==> config.mk <==
export PLATFORM = asap7
export DESIGN_NAME = mem_stage_flat
export DESIGN_NICKNAME = d
export VERILOG_FILES = /design/src/rtl/mem_stage_pkg.sv /design/src/rtl/mem_stage_if.sv /design/src/rtl/mem_stage.sv /design/src/flat_wrapper.sv
export SDC_FILE = /design/constraint.sdc
export NUM_CORES = 1
export LEC_CHECK = 0
export BUFFER_PORTS_ARGS = -buffer_cell BUFx2_ASAP7_75t_R
export CORE_MARGIN = 1
export CORE_UTILIZATION = 35
export CORNER = BC
export CTS_BUF_LIST = BUFx4_ASAP7_75t_R BUFx8_ASAP7_75t_R BUFx16f_ASAP7_75t_R
export CTS_CLUSTER_SIZE = 24
export DETAILED_ROUTE_END_ITERATION = 8
export RECOVER_POWER = 25
export SKIP_LAST_GASP = 1
export SYNTH_ARGS = -nofsm -noshare
export SYNTH_HDL_FRONTEND = slang
export SYNTH_SLANG_ARGS = --single-unit
==> constraint.sdc <==
# times in ps, capacitances in fF
create_clock -name clk -period 500 [get_ports clk]
set_clock_uncertainty 15 [all_clocks]
set_input_delay 50 -clock clk [delete_from_list [all_inputs] [get_ports clk]]
set_output_delay 50 -clock clk [all_outputs]
set_load 2 [all_outputs]
==> src/rtl/mem_stage_pkg.sv <==
// Shared CPU types: the ALU-stage output bundle, the memory-stage state
// encoding and the write-back helpers.
package mem_stage_pkg;

    typedef struct packed {
        logic [15:0] data_out;
        logic [15:0] mem_addr;
        logic [1:0]  mem_read;
        logic [1:0]  mem_write;
        logic [1:0]  reg_write;
        logic [3:0]  reg_dest;
        logic        setPC;
    } alu_signals;

    typedef enum logic [1:0] {
        IDLE = 2'd0,
        ACC0 = 2'd1,
        ACC1 = 2'd2,
        WB   = 2'd3
    } mem_stage_state_e;

    typedef struct packed {
        logic [1:0]  rf_we;
        logic [15:0] rf_wdata;
        logic        pc_we;
        logic [15:0] pc_wdata;
    } wb_port_t;

    function automatic logic is_write(input alu_signals s);
        return (s.mem_write != 2'b00);
    endfunction

    function automatic logic has_mem_op(input alu_signals s);
        return (s.mem_read != 2'b00) || (s.mem_write != 2'b00);
    endfunction

    // A write wins over a read, so the word flag comes from the winning field.
    function automatic logic is_word(input alu_signals s);
        return is_write(s) ? s.mem_write[1] : s.mem_read[1];
    endfunction

    // Byte reads are mirrored into both halves so either rf half can pick them up.
    function automatic wb_port_t wb_result(input alu_signals s,
                                           input logic [7:0] b0,
                                           input logic [7:0] b1);
        wb_port_t r;
        r.rf_we = s.reg_write;
        r.pc_we = s.setPC;
        if (is_write(s)) begin
            r.rf_we    = 2'b00;
            r.pc_we    = 1'b0;
            r.rf_wdata = s.data_out;
            r.pc_wdata = s.data_out;
        end else if (s.mem_read[1]) begin
            r.rf_wdata = {b1, b0};
            r.pc_wdata = {b1, b0};
        end else if (s.mem_read[0]) begin
            r.rf_wdata = {b0, b0};
            r.pc_wdata = {8'h00, b0};
        end else begin
            r.rf_wdata = s.data_out;
            r.pc_wdata = s.data_out;
        end
        return r;
    endfunction

endpackage

==> src/rtl/mem_stage_if.sv <==
// Byte-wide memory bus between the memory stage (master) and memory (slave).
interface mem_stage_if;
    logic        mem_req;
    logic        mem_we;
    logic [15:0] mem_addr;
    logic [7:0]  mem_wdata;
    logic [7:0]  mem_rdata;
    logic        mem_ack;

    modport master (output mem_req, mem_we, mem_addr, mem_wdata,
                    input  mem_rdata, mem_ack);
    modport slave  (input  mem_req, mem_we, mem_addr, mem_wdata,
                    output mem_rdata, mem_ack);
endinterface

==> src/rtl/mem_stage.sv <==
// CPU memory stage: turns an ALU bundle into zero, one or two byte accesses
// and a single-cycle register/PC write-back, with an optional ack timeout.
module mem_stage
    import mem_stage_pkg::*;
#(
    parameter int ACK_TIMEOUT = 0
) (
    input  logic        clk,
    input  logic        rst,
    input  logic        en,
    input  alu_signals  control_signals_in,
    output logic        busy,
    mem_stage_if.master mem,
    output logic [1:0]  rf_we,
    output logic [3:0]  rf_dest,
    output logic [15:0] rf_wdata,
    output logic        pc_we,
    output logic [15:0] pc_wdata,
    output logic        done,
    output logic        err
);

    localparam int TMO_W = (ACK_TIMEOUT > 0) ? $clog2(ACK_TIMEOUT + 1) : 1;

    mem_stage_state_e state_r;
    alu_signals       ctrl_r;
    logic [7:0]       byte0_r;
    logic [TMO_W-1:0] tmo_cnt_r;
    wb_port_t         wb_r;
    logic             tmo_hit_s;
    wb_port_t         wb_idle_s;
    wb_port_t         wb_acc0_s;
    wb_port_t         wb_acc1_s;

    assign rf_dest  = ctrl_r.reg_dest;
    assign rf_we    = wb_r.rf_we;
    assign rf_wdata = wb_r.rf_wdata;
    assign pc_we    = wb_r.pc_we;
    assign pc_wdata = wb_r.pc_wdata;

    // Timeout fires on the last permitted request cycle that still sees no ack.
    always_comb begin
        tmo_hit_s = 1'b0;
        if (ACK_TIMEOUT > 0) begin
            tmo_hit_s = (int'(tmo_cnt_r) == ACK_TIMEOUT - 1);
        end else begin
            tmo_hit_s = 1'b0;
        end
    end

    // Candidate write-back values for each way of reaching WB.
    always_comb begin
        wb_idle_s = wb_result(control_signals_in, 8'h00, 8'h00);
        wb_acc0_s = wb_result(ctrl_r, mem.mem_rdata, 8'h00);
        wb_acc1_s = wb_result(ctrl_r, byte0_r, mem.mem_rdata);
    end

    // Stage sequencer: accept, access low/high byte, retire.
    always_ff @(posedge clk or posedge rst) begin
        if (rst) begin
            state_r       <= IDLE;
            ctrl_r        <= '0;
            byte0_r       <= 8'h00;
            tmo_cnt_r     <= '0;
            wb_r          <= '0;
            busy          <= 1'b0;
            done          <= 1'b0;
            err           <= 1'b0;
            mem.mem_req   <= 1'b0;
            mem.mem_we    <= 1'b0;
            mem.mem_addr  <= 16'h0000;
            mem.mem_wdata <= 8'h00;
        end else begin
            done       <= 1'b0;
            wb_r.rf_we <= 2'b00;
            wb_r.pc_we <= 1'b0;
            case (state_r)
                IDLE, WB: begin
                    if (en) begin
                        ctrl_r    <= control_signals_in;
                        tmo_cnt_r <= '0;
                        if (has_mem_op(control_signals_in)) begin
                            state_r       <= ACC0;
                            busy          <= 1'b1;
                            mem.mem_req   <= 1'b1;
                            mem.mem_we    <= is_write(control_signals_in);
                            mem.mem_addr  <= control_signals_in.mem_addr;
                            mem.mem_wdata <= control_signals_in.data_out[7:0];
                        end else begin
                            state_r <= WB;
                            done    <= 1'b1;
                            wb_r    <= wb_idle_s;
                        end
                    end else begin
                        state_r <= IDLE;
                    end
                end
                ACC0: begin
                    if (mem.mem_ack) begin
                        byte0_r   <= mem.mem_rdata;
                        tmo_cnt_r <= '0;
                        if (is_word(ctrl_r)) begin
                            state_r       <= ACC1;
                            mem.mem_addr  <= ctrl_r.mem_addr + 16'd1;
                            mem.mem_wdata <= ctrl_r.data_out[15:8];
                        end else begin
                            state_r     <= WB;
                            busy        <= 1'b0;
                            mem.mem_req <= 1'b0;
                            done        <= 1'b1;
                            wb_r        <= wb_acc0_s;
                        end
                    end else if (tmo_hit_s) begin
                        state_r     <= IDLE;
                        busy        <= 1'b0;
                        mem.mem_req <= 1'b0;
                        err         <= 1'b1;
                    end else begin
                        tmo_cnt_r <= tmo_cnt_r + TMO_W'(1);
                    end
                end
                ACC1: begin
                    if (mem.mem_ack) begin
                        state_r     <= WB;
                        busy        <= 1'b0;
                        mem.mem_req <= 1'b0;
                        done        <= 1'b1;
                        wb_r        <= wb_acc1_s;
                    end else if (tmo_hit_s) begin
                        state_r     <= IDLE;
                        busy        <= 1'b0;
                        mem.mem_req <= 1'b0;
                        err         <= 1'b1;
                    end else begin
                        tmo_cnt_r <= tmo_cnt_r + TMO_W'(1);
                    end
                end
                default: begin
                    state_r     <= IDLE;
                    busy        <= 1'b0;
                    mem.mem_req <= 1'b0;
                end
            endcase
        end
    end

endmodule

==> src/flat_wrapper.sv <==
// flat-port wrapper written by rule: the top's interface ports become plain ports
module mem_stage_flat import mem_stage_pkg::*;
#(
    parameter int ACK_TIMEOUT = 0
)
  (clk, rst, en, control_signals_in, busy, rf_we, rf_dest, rf_wdata, pc_we, pc_wdata, done, err, mem_mem_req, mem_mem_we, mem_mem_addr, mem_mem_wdata, mem_mem_rdata, mem_mem_ack);
  mem_stage_if mem_i ();
  input  logic clk;
  input  logic rst;
  input  logic en;
  input  alu_signals control_signals_in;
  output logic busy;
  output logic [1:0] rf_we;
  output logic [3:0] rf_dest;
  output logic [15:0] rf_wdata;
  output logic pc_we;
  output logic [15:0] pc_wdata;
  output logic done;
  output logic err;
  output wire logic [$bits(mem_i.mem_req)-1:0] mem_mem_req;
  output wire logic [$bits(mem_i.mem_we)-1:0] mem_mem_we;
  output wire logic [$bits(mem_i.mem_addr)-1:0] mem_mem_addr;
  output wire logic [$bits(mem_i.mem_wdata)-1:0] mem_mem_wdata;
  input wire logic [$bits(mem_i.mem_rdata)-1:0] mem_mem_rdata;
  input wire logic [$bits(mem_i.mem_ack)-1:0] mem_mem_ack;
  assign mem_mem_req = mem_i.mem_req;
  assign mem_mem_we = mem_i.mem_we;
  assign mem_mem_addr = mem_i.mem_addr;
  assign mem_mem_wdata = mem_i.mem_wdata;
  assign mem_i.mem_rdata = mem_mem_rdata;
  assign mem_i.mem_ack = mem_mem_ack;
  mem_stage #(.ACK_TIMEOUT(ACK_TIMEOUT)) u_core (.clk(clk), .rst(rst), .en(en), .control_signals_in(control_signals_in), .busy(busy), .mem(mem_i), .rf_we(rf_we), .rf_dest(rf_dest), .rf_wdata(rf_wdata), .pc_we(pc_we), .pc_wdata(pc_wdata), .done(done), .err(err));
endmodule
==> metrics list, run 1 <==
- Result of the run: finished with violations
* Diodes inserted: 0
- Critical-path cell list: INVx1 > AND2x2 > AO21x2 > NAND2x2 > OA21x2
- Entering global routing, the biggest net connects 62 pins.
- On the final layout, the worst hold slack is 2.106 ps.
- Largest voltage drop on the vdd net: 5.135 mV
- Total Die Area: 311.2 um^2
- After detailed routing, the average wire length per cell comes to 2.165 um.
- Dividing the detail-routed via count by the number of cells gives 6.986.
- The slowest stage of the critical path belongs to the cell DFFASRHQNx1_ASAP7_75t_R.
* Num rows: 57
- In this run, distinct cell masters in the synthesized netlist total 39.
- DRT Wirelength: 2044 um
- Fillers: 1283
- M4 Resource Use GR: 0.03197
- Required @ worst endpoint: 523 ps
- R2r setup slk: 141 ps
- Minimum period implied by the final worst setup slack: 359.0 ps
- Number of input and output port buffers inserted: 121
- Horizontal extent of the die: 17.64 um
* Worst slew slack as a fraction of its limit: -0.2608
- Across the run, the number of max-cap violations was 1.
- Antenna-violating nets left: 0
* Total of flip-flops plus latches after synthesis: 107
- For this run, the number of Yosys warnings is 1.
- M3 track utilization from global routing: 0.1516
* Min-delay worst type: in -> reg
- Placer's final routability congestion estimate: 0.5537
- Average footprint of a synthesized cell: 0.1422 um^2
* Ratio of cells with drive above 1 in the final layout: 0.3687
- After clock tree synthesis, the setup repair step added 0 buffers.
- For this run, the leading register cell type out of synthesis is DFFASRHQNx1_ASAP7_75t_R.
- Slew Viols, Final: 62
- Of all nets on the critical path, the largest fanout is 25.
- Achievable clock frequency: 2.786 GHz
* Placeable core region: 240.2 um^2
- In the post-route analysis, the smallest setup slack over all paths is 141.0 ps.
- The largest single stage delay on the critical path is 72 ps.
- Area of the mapped netlist: 85.61 um^2
- Data arrival time of the critical path: 382 ps
- The die is 17.64 um tall.
- Of the post-synthesis cell area, the dominant cell type holds 0.4738.
* Number of nets in the final layout: 881
- Cells after Synth: 602
* H-Tree Level Count: 3
* Clock buffer depth: 2
- TritonCTS built the clock tree.
- For this run, design rule violations remaining after detail routing come to 0.
- The checks that failed: capacitance limit, slew limit.
* Commonest cells after routing, fill and taps aside: BUFx2_ASAP7_75t_R (159), DFFASRHQNx1_ASAP7_75t_R (107), TIEHIx1_ASAP7_75t_R (107)
* Kind of end point of the critical path: register
- Fin crit share: 0.7180
- OpenSTA, run right after detailed placement, puts the worst setup slack at 152.7 ps.
- Via total after detailed routing: 6595
- Leakage Power: 48.40 nW
- Insertion delay to the later sink of the worst-skew pair: 51 ps
- Area contributors post-synth: DFFASRHQNx1_ASAP7_75t_R (47%), OA21x2_ASAP7_75t_R (9.2%), NAND2x1_ASAP7_75t_R (5.4%)
- The final hold violation count was 0.
* Path type of the worst setup path: reg -> reg
- Inserted Clock Buffers: 9
- STA classifies the critical path startpoint as a register.
- Power density relative to cell area: 19580 mW/mm^2
- In the final timing run, aggregate negative setup slack is 0 ps.
* First-pass DRT Iterations: 4
* Setup-failing EPs final: 0
- Largest area contributor in the netlist: DFFASRHQNx1_ASAP7_75t_R
- In this run, the number of DRC markers left after iteration 0 of detailed routing was 206.
- Placed wire-length estimate: 1444 um
- At the pin with the least slew margin, the transition time is 403.4 ps.
- Across every metal layer, demand over resource in global routing totals 0.08102.
- Starting utilization of the core area: 0.3565
- Setup repair after global routing missed its margin: false
* Overall overflow remaining after global route: 0
* Area Overhead vs Synth: 20.11%
- First-pass GRT wire length: 3169 um
- GR Util M2: 0.1962
- Fraction of registers with async set or reset after synthesis: 1.000
- In this run the count of I/O pins placed on the die edge is 123.
- Leading cell type in the layout, fill and taps excluded: BUFx2_ASAP7_75t_R
- Sinks on the clock net: 107
- Number of global-route vias before repair: 5998
* Share of synthesized area occupied by flip-flops and latches: 0.4738
- Gr busiest metal: M2
* Clock root buffer: BUFx4_ASAP7_75t_R
- Clock-pin slew reported for the worst setup and hold paths after clock tree synthesis: 24 ps
## state kept, by name, indices dropped and copies added (netlist names)
signal and count:
u_core.busy 1, u_core.mem.mem_wdata 8, u_core.rf_dest 4, u_core.rf_we 2
u_core.mem.mem_addr 16, u_core.rf_wdata 8, u_core.pc_wdata 16, u_core.state_r 2
u_core.mem.mem_we 1, u_core.ctrl_r 39, u_core.byte0_r 8, u_core.done 1
u_core.pc_we 1
## cell usage after synthesis, drive strengths merged (10+ instances only)
| cell | count |
|---|---|
| AOI22 | 13 |
| DFFASRHQN | 107 |
| AND2 | 10 |
| OA21 | 77 |
| NOR2 | 11 |
| AO21 | 43 |
| INV | 85 |
| OR3 | 31 |
| OR2 | 10 |
| AO32 | 18 |
| NAND2 | 55 |
| OA33 | 10 |
| BUF | 53 |
| AND3 | 15 |
| AND4 | 11 |
## area by class of cell
cell class	instances	area, um^2	area share
clock inverters	6	0.8019	0.007798
repair buffers	160	11.68	0.1136
well taps	114	3.324	0.03233
inverters	85	3.732	0.03630
tie cells	108	4.724	0.04594
multi-input cells	355	37.09	0.3607
flip-flops and latches	107	40.56	0.3944
clock buffers	9	0.9185	0.008932
## cells by family (layout without fill, tap and decap cells)
| kind of cell | after synthesis | in the layout | share of synthesized area |
|---|---|---|---|
| AOI/OAI and AO/OA | 193 | 193 | 0.2488 |
| xor gates and xnor gates | 8 | 8 | 0.01499 |
| buffers and inverters | 138 | 260 | 0.09264 |
| DFF | 107 | 107 | 0.4738 |
| other | 2 | 108 | 0.001022 |
| and+or+nand+nor | 154 | 154 | 0.1688 |
## report_power, final
group	switching, W	internal [W]
Sequential	0.000125	0.000581
Combinational	0.000580	0.000556
Clock	0.000117	0.0000532
## timing repair
| item | CTS | global route |
|---|---|---|
| hold buffers | 37 | 0 |
| endpoints found under the hold margin | 36 | 0 |
| resized for setup | 0 | 0 |
## critical path, delay by kind of cell (launching register included)
family / cells / cell delay (ps)
flops: 1 / 72
simple gates: 2 / 108
buf+inv: 1 / 48
compound gates: 2 / 84
## worst paths after layout
path | cells after the start | to | start
worst max-delay path | 5 | u_core.mem.mem_addr[12] | u_core.state_r[0]
worst min-delay path | 3 | u_core.pc_wdata[6] | mem_mem_rdata[6]
worst max register to register | 5 | u_core.mem.mem_addr[12] | u_core.state_r[0]
worst min register to register | 1 | u_core.mem.mem_addr[15] | u_core.mem.mem_addr[15]
max in group asynchronous | 3 | u_core.ctrl_r[8] | rst
min in group asynchronous | 2 | u_core.done | rst
## through the flow
stage	cells	instance area (um^2)	power, W	util
final	944	102.8	0.002013	0.4282
after CTS	944	102.9	0.002024	0.4285
after global placement	892	98.50	0.001844	0.4101
after global routing	944	102.8	0.002094	0.4282
after detailed placement	892	98.50	0.001852	0.4101
after floorplan	708	90.25	0.001689	-
## metal layers
layer / up-vias / routed length (um)
M7: - / 0
M6: 0 / 0
M5: 0 / 65
M4: 69 / 225
M3: 434 / 944
M2: 3698 / 809
M1: 2394 / -
(Power assumes the default switching activity.)
==> run 2: changes to the inputs <==
clock period = 310 ps   (was 500 ps; I/O delays follow)
==> run 2 against run 1 <==
Against the previous run:
- the run now ends clean
- first-iteration DRC count fell by 44%
- setup slack worse by 110 ps
- combinational power rose by 67%
- sequential power grew 59%
- design area grew 6.1%
- highest routed layer unchanged
==> metrics list, run 2 (synthesis results as in run 1) <==
- The via count of the first global-routing pass was 6161.
- Post-Place Cells: 903
- The count of cells in the finished layout, fillers not included, comes to 1026.
- Hold Crit Depth: 4
* Setup-failing EPs final: 0
- Post-CTS Setup Repair Bufs: 0
- In this run the critical register-to-register path is launched from u_core.state_r[1].
- Summed over all cells, the static leakage comes to 52.62 nW.
- Sinks on the clock net: 107
- The run finished with clean final reports.
- u_core.ctrl_r holds more flip-flops than any other register.
* Post-Place Worst Slack: 38.98 ps
- In the final design database the tool counted 963 nets.
* Num rows: 57
- Dividing the detail-routed wire length by the instance count gives 2.034 um.
- Launching element type of the critical path: register
* Max capacitance violation total: 0
- In the routed layout, each cell is associated on average with a via count of 6.666.
- Diodes inserted: 0
- Die height: 17.64 um
- 123 I/O pins were placed.
- Worst Setup Slack, final: 31.93 ps
- Setup repair after global routing missed its margin: false
- Share of the core filled with cells in the final layout: 0.4543
- Across all register-to-register paths, the minimum setup slack is 32 ps.
- After layout, the minimum clock period comes to 278.1 ps.
* Worst reg2reg path endpoint: u_core.mem.mem_addr[12]
- Final-layout setup total negative slack: 0 ps
* Via total after detailed routing: 6839
* H-Tree Level Count: 3
* Power density relative to cell area: 30280 mW/mm^2
- Share of total power consumed by net switching: 0.4073
* Placer's final routability congestion estimate: 0.5611
* Total Die Area: 311.2 um^2
- Min-delay worst type: in -> reg
* Insertion delay to the later sink of the worst-skew pair: 53 ps
- From left edge to right edge, the die measures 17.64 um.
* Number of input and output port buffers inserted: 121
- Of the total power, combinational logic draws 0.575.
- The register with the most flip-flops in the layout has 39 of them.
* Achievable clock frequency: 3.596 GHz
- Maximum fanout along the worst path: 24
- Placeable core region: 240.2 um^2
- Critical-path cell list: BUFx3 > XNOR2x2 > AND2x2 > AO21x2 > NAND2x2 > OA21x2
* Net Switching: 0.001346 W
- In the routed design, unresolved DRC markers number 0.
- Relative to the synthesized area, the layout overhead comes to 27.43%.
* Hold path endpoint: u_core.rf_dest[3]
* Clock tree from TritonCTS: done
* Slew Viols, Final: 0
- For this configuration, the core starts out at a cell density of 0.3565.
- Number of design-rule violations left by the first detailed-router iteration: 116
- The worst hold path begins at control_signals_in[4].
* Placed wire-length estimate: 1462 um
- After detailed routing, the total wire length is 2087 um.
- The share of total power dissipated in sequential elements is 0.340.
* Maximum number of pins on one net before global-route repair: 53
- In this run, post-CTS repair resized a total of 0 instances.
* Commonest cells after routing, fill and taps aside: BUFx2_ASAP7_75t_R (230), DFFASRHQNx1_ASAP7_75t_R (107), TIEHIx1_ASAP7_75t_R (107)
- The library cell used most frequently in the layout, excluding fill and tap cells, is BUFx2_ASAP7_75t_R.
- The tree is rooted in a BUFx4_ASAP7_75t_R.
* Max incr delay on CP: 57 ps
* First-pass GRT wire length: 3216 um
* Clock buffer depth: 2
- Worst R2R Path Depth: 6
* First-pass DRT Iterations: 4
- Post-CTS Hold Fix Bufs: 100
- Of the total power, the clock network draws 0.084.
- Transition at the pin with the smallest max-transition slack: 185.6 ps
- Required @ worst endpoint: 333 ps
* Standard cell with the maximum stage delay on the critical path: DFFASRHQNx1_ASAP7_75t_R
* Antenna-violating nets left: 0
- Clock tree synthesis inserted a total of 9 buffers.
- Data arrives at the worst endpoint at 302 ps.
- Largest voltage drop on the vdd net: 11.43 mV
- In the finished design, the share of the clock period the worst path needs comes to 0.8970.
- The worst pin sits at a relative slew slack of 0.4202.
* Clock-pin slew reported for the worst setup and hold paths after clock tree synthesis: 24 ps
* Kind of end point of the critical path: register
* Path type of the worst setup path: reg -> reg
- The internal portion of the total power is 0.001958 W.
- The total overflow left after global routing is 0.
- Final-report hold violation count: 0
- Ratio of cells with drive above 1 in the final layout: 0.4254
- For this run, the total global-route usage over all layers was measured as 0.08164.
==> run 2: power by group through the flow <==
stage | clock network [W] | registers, W | logic (W)
after floorplan | 0 | 0.00110 | 0.00162
after global placement | 0 | 0.00114 | 0.00186
after detailed placement | 0 | 0.00114 | 0.00187
after CTS | 0.000282 | 0.00112 | 0.00191
after global routing | 0.000296 | 0.00114 | 0.00199
final | 0.000278 | 0.00112 | 0.00190
==> run 2: worst max-delay path: cells and delay by family, from the launching register on <==
family,cells,cell delay [ps]
buffers and inverters,1,27
flip-flops,1,57
XOR/XNOR,1,33
AND/OR/NAND/NOR,2,67
AO/OA/AOI/OAI,2,57
==> run 2: worst max-delay path by stage <==
stage                      start                       to  slack [ps]
4_1_cts        u_core.state_r[1]  u_core.mem.mem_addr[11]          35
6_report       u_core.state_r[1]  u_core.mem.mem_addr[12]          32
2_1_floorplan                rst              u_core.busy          67
3_5_place_dp   u_core.state_r[1]  u_core.mem.mem_addr[11]          39
5_1_grt        u_core.state_r[1]  u_core.mem.mem_addr[10]          25
3_3_place_gp   u_core.state_r[1]  u_core.mem.mem_addr[11]          41
==> run 2: layer usage <==
layer | GRT usage | up-vias | wire length (um)
M7 | 0 | - | 0
M1 | - | 2558 | -
M5 | 0.01726 | 0 | 63
M3 | 0.1586 | 452 | 977
M6 | 0 | 0 | 0
M4 | 0.03146 | 71 | 235
M2 | 0.1939 | 3758 | 811
==> run 2: through the flow <==
stage	hold slack (ps)	area, um^2	total power [W]
floorplan	16.83	90.25	0.002724
global placement	23.40	99.58	0.003000
detailed placement	23.67	99.58	0.003011
CTS	0.1329	108.6	0.003312
global route	0.1271	109.1	0.003425
finish	1.437	109.1	0.003303
==> run 2: cell type report <==
class	count	area (um^2)
Clock buffer	9	0.9185
Clock inverter	6	0.8165
Fill cell	1315	131.1
Inverter	85	3.732
Multi-Input combinational cell	355	37.09
Sequential cell	107	40.56
Tap cell	114	3.324
Tie cell	108	4.724
Timing Repair Buffer	242	17.93
==> run 3: changes to the inputs <==
BUFFER_PORTS_ARGS = not set   (was -buffer_cell BUFx2_ASAP7_75t_R)
DONT_BUFFER_PORTS = 1   (was not set)
REMOVE_ABC_BUFFERS = 1   (was not set)
==> run 3 against run 2 <==
Against the previous run:
- setup slack got worse by 12 ps
- worst hold slack got worse by 0.47 ps
- global-route usage rose by 0.22 points
- clock power barely moved
- critical path type unchanged
- via count fell by 0.54%
- fmax fell by 4.2%
- clock-buffer cell count rose by 2
==> metrics list, run 3 (synthesis results as in run 1) <==
- The path class of the tightest hold or removal check is in -> reg.
- The via count of the first global-routing pass came to 6294.
- Post-Layout Inst Area: 105.7 um^2
- Commonest cells after routing, fill and taps aside: BUFx2_ASAP7_75t_R (184), DFFASRHQNx1_ASAP7_75t_R (107), TIEHIx1_ASAP7_75t_R (107)
- Max incr delay on CP: 72 ps
- The final route contains 6802 vias.
- Clock latency on the worst-skew pair, taken at its later pin, is 51 ps.
- H-Tree Level Count: 3
- Placeable core region: 240.2 um^2
* Data arrival time of the critical path: 322 ps
- In the routed design, unresolved DRC markers number 0.
* Number of nets in the final layout: 916
- The count of final max-slew check failures is 0.
- Power spread over the standard cell area amounts to 31520 mW/mm^2.
- The first detailed-routing pass took 4 iterations.
* Num rows: 57
- Required @ worst endpoint: 342 ps
- Counting the buffers created by CTS gives 9.
- Worst Setup Slack, final: 19.80 ps
- Total global routing track utilization: 0.08384
* Post-Place Worst Slack: 22.82 ps
* Minimum period implied by the final worst setup slack: 290.2 ps
- Post-CTS Resized: 0
* Leakage Power: 51.61 nW
- Area Overhead vs Synth: 23.47%
- The count of nets left with antenna violations once routing finished came out at 0.
- Transition at the pin with the smallest max-transition slack: 287.0 ps
- Largest voltage drop on the vdd net: 9.030 mV
- After legalization and detailed placement, the total HPWL measured 1468 um.
- Number of design-rule violations left by the first detailed-router iteration: 151
* Overall overflow remaining after global route: 0
- Average detailed-routed wire length per instance: 2.208 um
- Path type of the worst setup path: reg -> reg
- In this run the post-CTS setup repair buffer count came out at 0.
* Power consumption: 0.003332 W
- Measured against its own limit, the worst slew margin works out to 0.1030.
- Standard cell with the maximum stage delay on the critical path: DFFASRHQNx1_ASAP7_75t_R
- Setup repair after global routing left no endpoint under its margin.
* Critical-path cell list: XOR2x2 > NOR3x2 > AO32x1 > AOI221x1 > BUFx2 > AOI22x1 > BUFx2
- DRT Wirelength: 2164 um
- The register with the most flip-flops in the layout has 39 of them.
- Achievable clock frequency: 3.446 GHz
- Final-layout setup total negative slack: 0 ps
* Launching element type of the critical path: register
* Largest register by flop count: u_core.ctrl_r
- The tree built by TritonCTS fans out to 107 sinks.
- 123 I/O pins were placed.
- From bottom edge to top edge, the die measures 17.64 um.
- After detailed placement, the total cell area comes to 90.61 um^2.
* Ratio of cells with drive above 1 in the final layout: 0.3938
* Max capacitance violation total: 0
- For this configuration, the core starts out at a cell density of 0.3565.
* Most frequent CP cell: BUFx2_ASAP7_75t_R
* Clock root buffer: BUFx4_ASAP7_75t_R
- The final hold violation count was 0.
- Port buffering added 0 buffers.
- Horizontal extent of the die: 17.64 um
- The congestion estimate from routability-driven global placement came to 0.5632.
* Kind of end point of the critical path: register
* Leading cell type in the layout, fill and taps excluded: BUFx2_ASAP7_75t_R
- Setup-failing EPs final: 0
- The flow ran to the end, and the final reports show no timing, DRC or antenna violations.
* Diodes inserted: 0
- Maximum number of pins on one net before global-route repair: 77
- The first global-routing pass estimated 3287 um of wire.
* Clock tree from TritonCTS: done
* Clock buffer depth: 2
- Total Die Area: 311.2 um^2
- Clock-pin slew was measured on the worst setup and hold paths at 22 ps.
- Dividing the final minimum period by the clock period gives 0.9361.
* Maximum fanout along the worst path: 16
- Via-to-Cell Ratio: 6.941
==> run 3: worst paths after layout <==
path | to | cells past startpoint | startpoint | slack [ps]
max in group asynchronous | u_core.mem.mem_wdata[4] | 6 | rst | 164
hold / removal | u_core.ctrl_r[25] | 3 | en | 1
setup / recovery | u_core.pc_wdata[6] | 7 | u_core.state_r[0] | 20
min in group asynchronous | u_core.mem.mem_addr[0] | 5 | rst | 19
setup reg to reg | u_core.pc_wdata[6] | 7 | u_core.state_r[0] | 20
hold reg to reg | u_core.mem.mem_addr[15] | 1 | u_core.mem.mem_addr[15] | 24
==> run 3: layer usage <==
metal	track usage	wire, um
M7	0	0
M6	0	1
M2	0.1902	780
M3	0.1710	1064
M5	0.01871	56
M4	0.03057	261
==> run 3: cell type report <==
type	count	area, um^2
flip-flops and latches	107	40.56
multi-input cells	356	37.25
clock inverters	5	0.6415
inverters	85	3.732
clock buffers	11	1.123
tie cells	108	4.724
fillers	1244	134.5
well taps	114	3.324
repair buffers	194	14.35
==> run 3: power by group <==
group | switching, W | internal (W)
registers | 0.000193 | 0.000937
clock network | 0.000182 | 0.0000961
logic | 0.000982 | 0.000942
==> run 3: per-stage QoR <==
stage / hold WS (ps) / util / std cells
floorplan: 11.30 / - / 655
global placement: 13.32 / 0.3773 / 781
detailed placement: 13.64 / 0.3773 / 781
CTS: -11.27 / 0.4332 / 957
global route: -0.07805 / 0.4401 / 980
finish: 0.9711 / 0.4401 / 980
==> run 3: repair_timing <==
action | CTS | global route
endpoints found under the setup margin | 0 | 1
endpoints found under the hold margin | 212 | 31
hold buffers | 160 | 22
==> run 3: worst max-delay path: cells and delay by family (launching register included) <==
kind,cells,cell delay (ps)
buf+inv,2,32
flops,1,72
compound gates,3,59
xor+xnor,1,59
simple gates,1,43
